**config.mk**
```make
export PLATFORM = ihp-sg13g2
export DESIGN_NAME = pwm_capture
export DESIGN_NICKNAME = d
export VERILOG_FILES = /design/src/rtl/pwm_capture.sv
export SDC_FILE = /design/constraint.sdc
export NUM_CORES = 1
export LEC_CHECK = 0
export BUFFER_PORTS_ARGS = -buffer_cell sg13g2_buf_2
export CELL_PAD_IN_SITES_DETAIL_PLACEMENT = 0
export CELL_PAD_IN_SITES_GLOBAL_PLACEMENT = 1
export CORE_MARGIN = 30
export CORE_UTILIZATION = 49
export DETAILED_ROUTE_END_ITERATION = 10
export PLACE_DENSITY_LB_ADDON = 0.1
export SETUP_SLACK_MARGIN = 0.5
export SYNTH_ARGS = -nofsm -noshare
export SYNTH_HDL_FRONTEND = slang
export SYNTH_SLANG_ARGS = --single-unit
```
**constraint.sdc**
```tcl
create_clock -name clk -period 3.7 [get_ports clk]
set_clock_uncertainty 0.15 [all_clocks]
set_input_delay 0.37 -clock clk [delete_from_list [all_inputs] [get_ports clk]]
set_output_delay 0.37 -clock clk [all_outputs]
set_load 0.02 [all_outputs]
```
**src/rtl/pwm_capture.sv**
```systemverilog
// PWM input capture: synchronizes pwm_in, measures rise-to-rise period and high time,
// and derives floor(high*100/period) with a restoring divider. Flags timeout and overrun.
module pwm_capture #(
  parameter int CNT_WIDTH   = 16,
  parameter int SYNC_STAGES = 2
) (
  input  logic                 clk,
  input  logic                 reset,
  input  logic                 enable,
  input  logic                 pwm_in,
  output logic [CNT_WIDTH-1:0] period,
  output logic [CNT_WIDTH-1:0] high_time,
  output logic [6:0]           duty_pct,
  output logic                 meas_valid,
  output logic                 timeout,
  output logic                 overrun
);

  localparam int DVD_W  = CNT_WIDTH + 7;
  localparam int ITER_W = $clog2(DVD_W);
  localparam logic [CNT_WIDTH-1:0] CNT_MAX   = '1;
  localparam logic [ITER_W-1:0]    LAST_ITER = ITER_W'(DVD_W - 1);

  typedef enum logic [1:0] {IDLE, MEASURE, DIVIDE} state_t;

  logic [SYNC_STAGES-1:0] r_sync;
  logic                   r_sDly;
  logic [CNT_WIDTH-1:0]   r_cnt;
  logic [CNT_WIDTH-1:0]   r_hcnt;
  logic [DVD_W-1:0]       r_dvd;
  logic [CNT_WIDTH-1:0]   r_rem;
  logic [CNT_WIDTH-1:0]   r_divisor;
  logic [CNT_WIDTH-1:0]   r_pendHigh;
  logic [ITER_W-1:0]      r_iter;
  state_t                 r_state;

  state_t                 w_nextState;
  logic                   w_s;
  logic                   w_rise;
  logic                   w_load;
  logic                   w_divStep;
  logic                   w_divDone;
  logic                   w_timeoutHit;
  logic                   w_overrunHit;
  logic [DVD_W-1:0]       w_highExt;
  logic [DVD_W-1:0]       w_scaled;
  logic [CNT_WIDTH:0]     w_remShift;
  logic [CNT_WIDTH-1:0]   w_remSub;
  logic                   w_ge;
  logic [CNT_WIDTH-1:0]   w_remNext;
  logic [DVD_W-1:0]       w_quoNext;

  // The synchronizer keeps running while disabled so re-enabling never sees a stale edge.
  always_ff @(posedge clk or posedge reset) begin
    if (reset) begin
      r_sync <= '0;
      r_sDly <= 1'b0;
    end else begin
      r_sync <= {r_sync[SYNC_STAGES-2:0], pwm_in};
      r_sDly <= w_s;
    end
  end

  assign w_s    = r_sync[SYNC_STAGES-1];
  assign w_rise = w_s & ~r_sDly;

  always_ff @(posedge clk or posedge reset) begin
    if (reset) begin
      r_cnt  <= '0;
      r_hcnt <= '0;
    end else if (!enable) begin
      r_cnt  <= '0;
      r_hcnt <= '0;
    end else if (w_rise) begin
      r_cnt  <= CNT_WIDTH'(1);
      r_hcnt <= CNT_WIDTH'(1);
    end else begin
      if (r_cnt != CNT_MAX) r_cnt <= r_cnt + CNT_WIDTH'(1);
      if (w_s && (r_hcnt != CNT_MAX)) r_hcnt <= r_hcnt + CNT_WIDTH'(1);
    end
  end

  always_ff @(posedge clk or posedge reset) begin
    if (reset) r_state <= IDLE;
    else       r_state <= w_nextState;
  end

  always_comb begin
    w_nextState = r_state;
    if (!enable) begin
      w_nextState = IDLE;
    end else begin
      case (r_state)
        IDLE:    if (w_rise) w_nextState = MEASURE;
        MEASURE: begin
          if (w_rise)                 w_nextState = DIVIDE;
          else if (r_cnt == CNT_MAX)  w_nextState = IDLE;
        end
        DIVIDE:  if (r_iter == LAST_ITER) w_nextState = MEASURE;
        default: w_nextState = IDLE;
      endcase
    end
  end

  always_comb begin
    w_load       = 1'b0;
    w_divStep    = 1'b0;
    w_divDone    = 1'b0;
    w_timeoutHit = 1'b0;
    w_overrunHit = 1'b0;
    if (enable) begin
      w_load       = (r_state == MEASURE) && w_rise;
      w_timeoutHit = (r_state == MEASURE) && !w_rise && (r_cnt == CNT_MAX);
      w_divStep    = (r_state == DIVIDE);
      w_divDone    = (r_state == DIVIDE) && (r_iter == LAST_ITER);
      w_overrunHit = (r_state == DIVIDE) && w_rise;
    end
  end

  // high*100 as shifts: 64 + 32 + 4.
  assign w_highExt  = {7'd0, r_hcnt};
  assign w_scaled   = (w_highExt << 6) + (w_highExt << 5) + (w_highExt << 2);
  assign w_remShift = {r_rem, r_dvd[DVD_W-1]};
  assign w_ge       = (w_remShift >= {1'b0, r_divisor});
  assign w_remSub   = w_remShift[CNT_WIDTH-1:0] - r_divisor;
  assign w_remNext  = w_ge ? w_remSub : w_remShift[CNT_WIDTH-1:0];
  assign w_quoNext  = {r_dvd[DVD_W-2:0], w_ge};

  always_ff @(posedge clk or posedge reset) begin
    if (reset) begin
      r_dvd      <= '0;
      r_rem      <= '0;
      r_divisor  <= '0;
      r_pendHigh <= '0;
      r_iter     <= '0;
    end else if (!enable) begin
      r_dvd      <= '0;
      r_rem      <= '0;
      r_divisor  <= '0;
      r_pendHigh <= '0;
      r_iter     <= '0;
    end else if (w_load) begin
      r_dvd      <= w_scaled;
      r_rem      <= '0;
      r_divisor  <= r_cnt;
      r_pendHigh <= r_hcnt;
      r_iter     <= '0;
    end else if (w_divStep) begin
      r_dvd  <= w_quoNext;
      r_rem  <= w_remNext;
      r_iter <= r_iter + ITER_W'(1);
    end
  end

  // The last iteration's quotient goes straight to duty_pct so all outputs move together.
  always_ff @(posedge clk or posedge reset) begin
    if (reset) begin
      period     <= '0;
      high_time  <= '0;
      duty_pct   <= '0;
      meas_valid <= 1'b0;
      timeout    <= 1'b0;
      overrun    <= 1'b0;
    end else begin
      meas_valid <= 1'b0;
      if (!enable) begin
        timeout <= 1'b0;
        overrun <= 1'b0;
      end else begin
        if (w_divDone) begin
          period     <= r_divisor;
          high_time  <= r_pendHigh;
          duty_pct   <= w_quoNext[6:0];
          meas_valid <= 1'b1;
        end
        if (w_timeoutHit) begin
          period     <= '0;
          high_time  <= '0;
          duty_pct   <= w_s ? 7'd100 : 7'd0;
          timeout    <= 1'b1;
          meas_valid <= 1'b1;
        end
        if (w_overrunHit) overrun <= 1'b1;
      end
    end
  end

endmodule

```
# ---- Word level (Yosys, flattened, before mapping)
# Cells that the tools add are included.
dict set report totals {
  register_bits 155
  input_bits 4
}
dict set report op_classes {
  n_addsub 6
  order_cmp 1
  n_eq_ne 15
  mux 45
  bitwise_logic 2
  n_reduce_logical 11
}
# op count
set ops {}
lappend ops {{16-bit 2-to-1 mux} 18}
lappend ops {{23-bit 2-to-1 mux} 3}
lappend ops {{16-bit by 1-bit adder with 16-bit output (second input constant)} 2}
lappend ops {{16-bit inequality test (second input constant)} 2}
lappend ops {{22-bit by 21-bit adder with 23-bit output} 1}
lappend ops {{23-bit by 18-bit adder with 23-bit output} 1}
lappend ops {{7-bit 2-to-1 mux} 3}
lappend ops {{17-bit by 16-bit greater-or-equal comparator with 1-bit output} 1}
lappend ops {{16-bit equality test (second input constant)} 1}
lappend ops {{16-bit subtractor} 1}
lappend ops {{5-bit 2-to-1 mux} 3}
lappend ops {{1-bit 2-to-1 mux} 12}
lappend ops {{2-bit 2-to-1 mux} 5}
lappend ops {{3-bit by 1-bit inequality test with 1-bit output (second input constant)} 3}
lappend ops {{1-bit logical AND} 6}
lappend ops {{2-bit by 1-bit inequality test with 1-bit output (second input constant)} 3}
lappend ops {{3-bit inequality test (second input constant)} 2}
lappend ops {{2-bit one-hot mux with 3 select lines} 1}
lappend ops {{5-bit by 1-bit adder with 5-bit output (second input constant)} 1}
lappend ops {{5-bit equality test (second input constant)} 1}
lappend ops {{4-bit inequality test (second input constant)} 1}
lappend ops {{3-bit AND reduction} 1}
lappend ops {{2-bit by 1-bit equality test with 1-bit output (second input constant)} 1}
lappend ops {{2-bit equality test (second input constant)} 1}
lappend ops {{other kinds (6)} 6}

# ---- Logic depth before layout (Yosys ltp)
# Gate-level depths: netlist (run 1).
dict set report depth {
  word_depth 8
  mapped_depth 18
  ltp_nobuf 14
}

# ---- Worst setup path before layout (run 1)
# Ideal clock, no wire load.
dict set report synth_timing {
  path_kind {reg-to-reg}
  start {reg r_hcnt[5]}
  end {reg r_dvd[19]}
  setup_ns 0.124
  arrival_time_ns 2.280
  required_ns 3.426
  setup_slack_ns 1.146
  stages_incl_launch_ff 19
  n_path_buf 4
  cell_sequence {dfrbpq_1 -> buf_16 -> xor2_1 -> a21o_1 -> nand3_1 -> buf_4 -> nand2b_2 -> a221oi_1 -> or3_1 -> buf_8 -> o21ai_1 -> a221oi_1 -> or4_1 -> buf_4 -> a21oi_2 -> a221oi_1 -> a21oi_1 -> nor2b_1 -> or4_1}
}
dict set report synth_via {
  elab_chain_cells 4
}
# element line
set synth_rtl {}
lappend synth_rtl {{start: declaration} 29} ;# logic [CNT_WIDTH-1:0] r_hcnt;
lappend synth_rtl {{start signal: assignment} 79} ;# if (w_s && (r_hcnt != CNT_MAX)) r_hcnt <= r_hcnt + CNT_WIDTH'(1);
lappend synth_rtl {{22-bit by 21-bit adder with 23-bit output} 122} ;# assign w_scaled = (w_highExt << 6) + (w_highExt << 5) + (w_highExt << 2);
lappend synth_rtl {{23-bit by 18-bit adder with 23-bit output (*)} 122}
lappend synth_rtl {{23-bit 2-to-1 mux (*)} 142} ;# end else if (w_load) begin
lappend synth_rtl {{23-bit 2-to-1 mux (*)} 136} ;# end else if (!enable) begin
lappend synth_rtl {{end signal: assignment} 143} ;# r_dvd <= w_scaled;
lappend synth_rtl {{end signal: assignment} 149} ;# r_dvd <= w_quoNext;
lappend synth_rtl {{end: declaration} 30} ;# logic [DVD_W-1:0] r_dvd;
# Mark *: on every way between the ends. The rest lies on a longest branch, timed or not.
# A chain may end at the register's enable or synchronous reset.

# ---- Worst setup path after layout (run 1)
# Ends and elaborated chain as after synthesis.

==> reports/qor.csv, run 1 <==
metric,value,unit
Starting Density,0.4948,
# diodes,0,
Total GRT Usage,0.06998,
"Avg Cell Area, Syn",14.53,sq um
Post-synth top cells,"nand2_1 (201), o21ai_1 (162), dfrbpq_1 (155)",
GPL Wtd Cong,0.4868,
CP Max Fanout,8,
internal power,0.003606,W
cell taking the most area after synthesis,dfrbpq_1,
hold slack,0.05064,ns
Core ar.,34500,sq um
Worst Tran Pin Value,0.4722,ns
antenna violations before repair,0,
"Seq/Total Area, Yosys",0.4449,
routed vias,7908,
Static Leak,1064,nW
Routed WL per cell,24.85,um
Peak Freq,0.3437,GHz
peak supply drop,6.799,mV
fin area,18990,sq um
Synth area leaders,"dfrbpq_1 (44%), o21ai_1 (8.6%), nand2_1 (8.5%)",
clock buffer depth,3,
largest net degree at the start of global routing,17,
Post-DP Area,17420,sq um
clock group share of total power,0.434,
synthesized net count,1179,
fin. max-slew vios,0,
worst r2r src,r_hcnt[5],
Metal2 wire length,17.69,mm
vias in the first global route,8104,
crit end category,flip-flop,
top-count cell post-synth,nand2_1,
Synth cell types,34,
unrepaired setup endpoints after global routing,no,
r2r setup slk,0.79,ns
DR DRC count,0,
Max-Slew Margin vs Limit,0.8117,
cts bufs inserted,49,
Critical Path Start Type,flip-flop,
die area,60830,sq um
clock latency at the later pin of the worst-skew pair,0.37,ns
Die X,246.6,um
DR pass1 iterations,5,
Starting DRT DRC Count,320,
clk slew on worst S/H paths,0.03,ns
FP Rows,49,
worst hold start,r_sync[0],
via/cell ratio,6.121,
die height,246.6,um
number of I/O port buffers,45,
Hold Path End,r_sync[1],
reg2reg end,r_dvd[19],
clock root cell,buf_8,
H-tree depth,5,
Worst Reg-to-Reg Cells,15,
mapped cell area,17070,sq um
worst path arrival time,3.00,ns
Psw,0.0006494,W
Worst Setup Path Type,reg2reg,
dpl cells,1235,
GRT overflow,0,
final worst-path cycle share,0.7864,
Sw Ratio,0.1526,
"Cell Count, Final, Fillers Out",1292,
Hold Path Stages,0,
post_cts resized,0,
WP data required,3.79,ns
Ys Warns,1,
Detail Placement HPWL,24.90,mm
share of the synthesized area in the top cell type,0.4449,
final hold violation count,0,
outcome,"finished, violations left",
tap cells,0,
TritonCTS clock tree,done,
fin nets,1293,
final WL,32.10,mm
setup tns final,0,ns
ys flop type,dfrbpq_1,
max-fanout violation count,1,
post-synthesis cell count,1175,
Seq pwr share,0.539,
final setup vio count,0,
share of cells above drive strength 1,0.07895,
Max Cap Violations,0,
post-route ant nets,0,
Hold Path Class,reg2reg,
crit path launch,r_hcnt[5],
global-route wire length before repair,51.96,mm
CTS sink count,155,
area growth from synthesis to layout,11.22,%
PwrDens,224.2,nW/um^2
WL Metal3,14.02,mm
WL Metal4,388,um
Yosys reg bits,155,
failing checks,fanout limit,
io pins,46,
Comb pwr share,0.027,
minimum clock period,2.910,ns
## flip-flops by register name, indices dropped and copies added (netlist names)
register,cells
r_iter,5
r_sync,2
r_dvd,23
high_time,16
meas_valid,1
r_rem,16
duty_pct,7
r_pendHigh,16
r_divisor,16
r_sDly,1
timeout,1
r_hcnt,16
r_state,2
r_cnt,16
period,16
overrun,1
## what timing repair did
item,in CTS,in global routing
hold buffers,1,0
setup buffers,0,2
endpoints found under the hold margin,1,0
setup endpoints to repair,0,1
## cell type report
class	instances	area, sq um
fillers	1958	15510
flip-flops and latches	155	7593
repair buffers	162	1270
inverters	62	339.3
multi-input cells	859	8252
clock inverters	5	27.22
clock buffers	49	1504
## worst max path at each step
stage                     cells after the start   endpoint  slack [ns]
final                                        15  r_dvd[19]        0.79
after global routing                         15  r_dvd[19]        0.51
after CTS                                    15  r_dvd[19]        0.69
after detailed placement                     15  r_dvd[19]        0.73
after global placement                       15  r_dvd[19]        0.81
after floorplan                              18  r_dvd[19]        1.15
## power by group through the flow
stage / Combinational [W] / Clock, W / Sequential, W
final: 0.000116 / 0.00185 / 0.00229
after global routing: 0.000129 / 0.00194 / 0.00229
after CTS: 0.000116 / 0.00186 / 0.00229
after detailed placement: 0.000115 / 0 / 0.00231
after global placement: 0.000115 / 0 / 0.00231
after floorplan: 0.0000845 / 0 / 0.00231
## cell usage in the layout, fill, tap and decap left out, drive strengths merged, types with 2 or more instances in the layout
cell,instances
nand2b,29
and2,11
xor2,25
a21oi,55
a21o,13
a22oi,19
nand3,49
nor2,103
or3,6
buf,210
mux2,21
nor2b,16
a221oi,19
nor3,27
or2,8
nand3b,2
nand2,201
nand4,10
nor4,6
xnor2,69
dfrbpq,155
inv,67
or4,2
o21ai,162
and3,5
## cells by family after synthesis
logic type      count (synthesis)  synth area share
compound gates                268            0.1539
mux                            21           0.02232
buf+inv                       161           0.07175
flops                         155            0.4449
xor+xnor                       94           0.07994
simple gates                  476            0.2273
## metal layers
metal	GRT usage	up-vias	share of wire
Metal1	-	4278	-
Metal2	0.1755	3560	0.55
Metal3	0.1111	70	0.44
Metal4	0	0	0.012
Metal5	0	-	0
## per-stage QoR
stage | setup slack, ns | utilization | total power (W)
2_1_floorplan | 1.146 | - | 0.002397
3_3_place_gp | 0.8064 | 0.5051 | 0.002426
3_5_place_dp | 0.7337 | 0.5051 | 0.002426
4_1_cts | 0.6887 | 0.5500 | 0.004273
5_1_grt | 0.5138 | 0.5504 | 0.004367
6_report | 0.7905 | 0.5504 | 0.004256
## worst max-delay path: stages, from the launching register on
cell      delay [ns]
dfrbpq_1        0.18
buf_1           0.17
xor2_1          0.22
a21o_1          0.15
nand3_1         0.15
nand2b_2        0.18
a221oi_1        0.16
or3_1           0.21
nor2_2          0.10
a221oi_1        0.15
or4_1           0.19
a21oi_2         0.10
a221oi_1        0.27
a21oi_1         0.12
nor2b_1         0.09
or4_1           0.19
(Power assumes the default switching activity.)
==> run 2: changes to the inputs <==
Settings changed: CORE_UTILIZATION 49 to 44.
Clock period 3.7 ns to 2.51 ns, I/O delays scaled along.
==> run 2 against run 1 <==
Combinational power rose by 84%. Via count increased by 8.6%. Sequential power up 48%. Design area increased by 8.2%. Non-clock buffer count up 156. Fmax up 7.7%. Final cell count is 12% higher. Global-route usage about the same. The flow finishes with violations (fanout limit, setup timing). Register-to-register slack got worse by 0.98 ns. Total power grew 49%.
==> reports/qor.csv, run 2 (synthesis gave the netlist of run 1 again) <==
metric,value,unit
outcome,"finished, violations left",
failing checks,"fanout limit, setup timing",
share of cells above drive strength 1,0.1312,
crit-path max cell delay,0.20,ns
max-fanout violation count,1,
# diodes,0,
die area,66030,sq um
Peak Freq,0.3701,GHz
fin. max-slew vios,0,
final setup vio count,11,
fin nets,1449,
Critical Path Start Type,flip-flop,
hold slack,0.04787,ns
CP Max Fanout,5,
clk slew on worst S/H paths,0.03,ns
Core ar.,38590,sq um
Detail Placement HPWL,25.80,mm
largest reg by FF count,r_dvd,
antenna violations before repair,0,
number of I/O port buffers,45,
Hold Path Class,in2async,
dpl cells,1288,
FP Rows,52,
die height,257.0,um
minimum clock period,2.702,ns
final worst-path cycle share,1.077,
"commonest non-fill, non-tap cell in the layout",buf_1,
tap cells,0,
Static Leak,1223,nW
Die X,257.0,um
routed vias,8589,
final core utilization,0.5321,
Routed WL per cell,24.06,um
Top Family by Delay on Critical Path,simple AND/OR/NAND/NOR gates,
slowest cell on the critical path,dfrbpq_2,
worst setup margin,-0.1921,ns
CTS sink count,155,
WP data required,2.61,ns
clock latency at the later pin of the worst-skew pair,0.37,ns
Worst Path Buf+Inv,4,
clock buffer depth,3,
crit path launch,r_hcnt[5],
final WL,34.84,mm
Worst Tran Pin Value,0.3670,ns
worst path arrival time,2.80,ns
Starting DRT DRC Count,415,
area growth from synthesis to layout,20.29,%
PwrDens,308.3,nW/um^2
clock root cell,buf_8,
GRT overflow,0,
crit end category,flip-flop,
DR pass1 iterations,4,
setup tns final,-1.163,ns
DR DRC count,0,
Max-Slew Margin vs Limit,0.8536,
worst r2r src,r_hcnt[5],
Total GRT Usage,0.06992,
max reg flops,23,
via/cell ratio,5.932,
peak supply drop,9.403,mV
vias in the first global route,8677,
Starting Density,0.4424,
TritonCTS clock tree,done,
final hold violation count,0,
GPL Wtd Cong,0.4575,
most frequent cells in the layout,"buf_1 (226), nand2_1 (182), o21ai_1 (162), dfrbpq_1 (151), nor2_1 (99)",
Post-DP Area,17950,sq um
Worst Setup Path Type,reg2reg,
unrepaired setup endpoints after global routing,yes,
cts bufs inserted,49,
H-tree depth,5,
"Cell Chain, Critical Path",buf_2 > xor2_1 > buf_1 > a21o_1 > nand3_1 > nand2b_2 > a221oi_1 > or3_2 > buf_2 > o21ai_1 > a221oi_1 > or4_1 > a21oi_2 > a221oi_1 > buf_2 > a21oi_1 > nor2b_1 > or4_1,
fin area,20530,sq um
"Cell Count, Final, Fillers Out",1448,
post-route ant nets,0,
largest net degree at the start of global routing,17,
io pins,46,
global-route wire length before repair,55.43,mm
Max Cap Violations,0,
run 2: cell count changes in the layout (fill, tap and decap cells not counted), sizes merged:
cell and delta:
dlygate4sd3 +1, buf +155
run 2: final timing paths:
check                                end  slack [ns]  cells past startpoint
min reg2reg                    r_sync[1]        0.05                      0
min in group clk               r_sync[1]        0.05                      0
max                            r_dvd[19]       -0.19                     18
min                            r_iter[0]        0.05                      2
max reg2reg                    r_dvd[19]       -0.19                     18
max in group asynchronous  high_time[11]        1.51                      5
run 2: cell type report:
cell class	count	area, sq um
timing repair buffer	318	2622
sequential	155	7601
clock buffer	49	1504
fill	2292	18060
multi-input combinational	859	8441
clock inverter	5	27.22
inverter	62	339.3
run 2: layer usage:
metal | vias up | share of wire | wire length [um] | GRT usage
Metal3 | 130 | 0.44 | 15250 | 0.1103
Metal2 | 3872 | 0.54 | 18810 | 0.1751
Metal4 | 0 | 0.023 | 789 | 0.0009170
Metal1 | 4587 | - | - | -
Metal5 | - | 0 | 0 | 0
run 2: through the flow:
step	worst slack [ns]	total power [W]
after floorplan	0.003820	0.003536
after global placement	0.02342	0.003592
after detailed placement	-0.05348	0.003592
after CTS	0.03544	0.006357
after global routing	-0.3497	0.006499
final	-0.1921	0.006330
run 2: worst reg2reg max path, stage by stage, from the launching register on:
cell and delay (ns):
dfrbpq_2 0.20, buf_2 0.09, xor2_1 0.16, buf_1 0.10, a21o_1 0.10, nand3_1 0.11
nand2b_2 0.15, a221oi_1 0.17, or3_2 0.18, buf_2 0.10, o21ai_1 0.06, a221oi_1 0.16
or4_1 0.14, a21oi_2 0.08, a221oi_1 0.17, buf_2 0.13, a21oi_1 0.06, nor2b_1 0.08
or4_1 0.19
run 2: report_power, final:
group,internal [W],switching (W),total (W)
clock,0.00189,0.000842,0.00274
combinational,0.0000827,0.000131,0.000214
sequential,0.00337,0.0000112,0.00338
run 2: repair_timing:
action	CTS	global route
setup buffers	86	18
hold endpoints to repair	4	0
endpoints found under the setup margin	56	69
pin swaps	30	22
hold buffers	2	0
resized for setup	27	31
==> run 3: changes to the inputs <==
Settings changed: CORE_ASPECT_RATIO set to 1.25, SETUP_SLACK_MARGIN 0.5 to not set.
==> run 3 against run 2 <==
The flow still finishes with violations (fanout limit, setup timing). Flip-flop and latch count stayed put. Register-to-register slack better by 0.08 ns. Non-clock buffer count is 52 lower. First-iteration DRC count is 1.2% higher. Total power is 0.19% lower. Highest routed layer unchanged. Fmax is 3.2% higher. Critical path type unchanged. Hold slack worse by 0.0033 ns. Sequential share of layout area is 1.0 points higher. Critical path depth is 1 lower. Largest power group unchanged.
==> reports/qor.csv, run 3 (synthesis gave the netlist of run 1 again) <==
metric,value,unit
Starting Density,0.4432,
max-fanout violation count,1,
internal power,0.005327,W
largest reg by FF count,r_dvd,
most frequent cells in the layout,"nand2_1 (198), buf_1 (194), o21ai_1 (162), dfrbpq_1 (150), nor2_1 (102)",
area growth from synthesis to layout,17.13,%
Max-Slew Margin vs Limit,0.8314,
clock group share of total power,0.435,
outcome,"finished, violations left",
Seq pwr share,0.535,
fin nets,1397,
final hold violation count,0,
tap cells,0,
fin area,19990,sq um
Starting DRT DRC Count,420,
failing checks,"fanout limit, setup timing",
DR DRC count,0,
TritonCTS clock tree,done,
die height,280.2,um
H-tree depth,5,
routed vias,8461,
Routed WL per cell,24.93,um
Worst Tran Pin Value,0.4227,ns
Peak Freq,0.3820,GHz
final setup vio count,4,
Sw Ratio,0.1567,
Comb pwr share,0.030,
Detail Placement HPWL,26.64,mm
Place WS,-0.08854,ns
Psw,0.0009897,W
fin. max-slew vios,0,
Core ar.,38520,sq um
antenna violations before repair,0,
crit path launch,r_hcnt[5],
r2r setup slk,-0.11,ns
largest net degree at the start of global routing,17,
Static Leak,1258,nW
reg2reg end,r_dvd[19],
share of cells above drive strength 1,0.1067,
WP data required,2.61,ns
DR pass1 iterations,4,
final worst-path cycle share,1.043,
clock latency at the later pin of the worst-skew pair,0.37,ns
final WL,34.80,mm
max reg flops,23,
"Cell Count, Final, Fillers Out",1396,
Worst Setup Path Type,reg2reg,
worst setup margin,-0.1079,ns
Die X,236.2,um
Hold Path Class,reg2reg,
CTS sink count,155,
PwrDens,316.0,nW/um^2
number of I/O port buffers,45,
CP Max Fanout,6,
crit end category,flip-flop,
FP Rows,58,
io pins,46,
minimum clock period,2.618,ns
Max Cap Violations,0,
die area,66180,sq um
clock buffer depth,3,
GRT overflow,0,
Critical Path Start Type,flip-flop,
GPL Wtd Cong,0.4646,
post-route ant nets,0,
unrepaired setup endpoints after global routing,yes,
worst path arrival time,2.72,ns
clk slew on worst S/H paths,0.03,ns
vias in the first global route,8356,
Filler Cell Count,2247,
cts bufs inserted,49,
worst r2r src,r_hcnt[5],
Post-DP Area,17980,sq um
global-route wire length before repair,54.63,mm
Worst Reg-to-Reg Cells,17,
# diodes,0,
Worst Setup EP,r_dvd[19],
dpl cells,1298,
Total GRT Usage,0.07012,
"commonest non-fill, non-tap cell in the layout",nand2_1,
clock root cell,buf_8,
peak supply drop,7.925,mV
via/cell ratio,6.061,
==> run 3: cell types whose count changed in the layout (fill, tap and decap cells not counted), moves of 2 or more <==
cell	delta
nor2_2	-3
buf_1	-32
nor2_1	+3
nand2_2	-16
nor3_2	+2
buf_2	-18
nand2_1	+16
nor3_1	-2
==> run 3: how the worst min path moves through the flow <==
stage	start	to	slack, ns	cells after the start
final	r_sync[0]	r_sync[1]	0.04	0
after global routing	r_sync[0]	r_sync[1]	0.05	0
after CTS	r_sync[0]	r_sync[1]	0.05	0
after detailed placement	r_sync[0]	r_sync[1]	0.04	0
after global placement	r_sync[0]	r_sync[1]	0.04	0
after floorplan	r_sync[0]	r_sync[1]	0.03	0
==> run 3: power groups by stage <==
stage	Sequential [W]	Combinational (W)	Clock, W
6_report	0.00338	0.000189	0.00275
5_1_grt	0.00338	0.000211	0.00290
3_5_place_dp	0.00341	0.000186	0
4_1_cts	0.00338	0.000190	0.00278
3_3_place_gp	0.00341	0.000185	0
2_1_floorplan	0.00341	0.000124	0
==> run 3: layer usage <==
layer,vias to the layer above,track usage,wire [um]
Metal5,-,0,0
Metal2,3847,0.1918,20530
Metal1,4490,-,-
Metal4,0,0.001262,969
Metal3,124,0.09778,13300
==> run 3: layout make-up <==
| type | count | area (sq um) | share of cell area |
|---|---|---|---|
| clock inverter | 5 | 27.22 | 0.001361 |
| clock buffer | 49 | 1504 | 0.07523 |
| multi-input combinational | 859 | 8361 | 0.4181 |
| sequential | 155 | 7602 | 0.3802 |
| inverter | 62 | 341.1 | 0.01706 |
| timing repair buffer | 266 | 2159 | 0.1080 |
==> run 3: repair_timing <==
item | CTS | global route
gates cloned | 0 | 0
hold buffers | 3 | 0
pin swaps | 6 | 35
endpoints found under the hold margin | 6 | 0
resized for setup | 5 | 29
setup buffers | 5 | 37
endpoints found under the setup margin | 4 | 23
==> run 3: worst max-delay path, cell delays in order (launching register included) <==
cell and delay, ns:
dfrbpq_2 0.21, xor2_1 0.17, a21o_1 0.14, o21ai_1 0.06, o21ai_1 0.15, a22oi_1 0.10, or3_2 0.24, buf_2 0.11
nor3_2 0.10, nor4_2 0.06, or4_1 0.26, buf_2 0.10, a21oi_2 0.06, o21ai_1 0.08, buf_2 0.10, mux2_1 0.14
a21oi_2 0.06, or4_1 0.20
==> run 3: per-stage QoR <==
stage / hold slack [ns] / TNS (ns) / utilization / total power [W]
finish: 0.04453 / -0.2272 / 0.5191 / 0.006318
floorplan: 0.03358 / 0 / - / 0.003533
global placement: 0.03650 / -0.01091 / 0.4668 / 0.003591
detailed placement: 0.04026 / -0.1473 / 0.4668 / 0.003591
CTS: 0.04851 / 0 / 0.5090 / 0.006351
global route: 0.05287 / -1.106 / 0.5191 / 0.006484
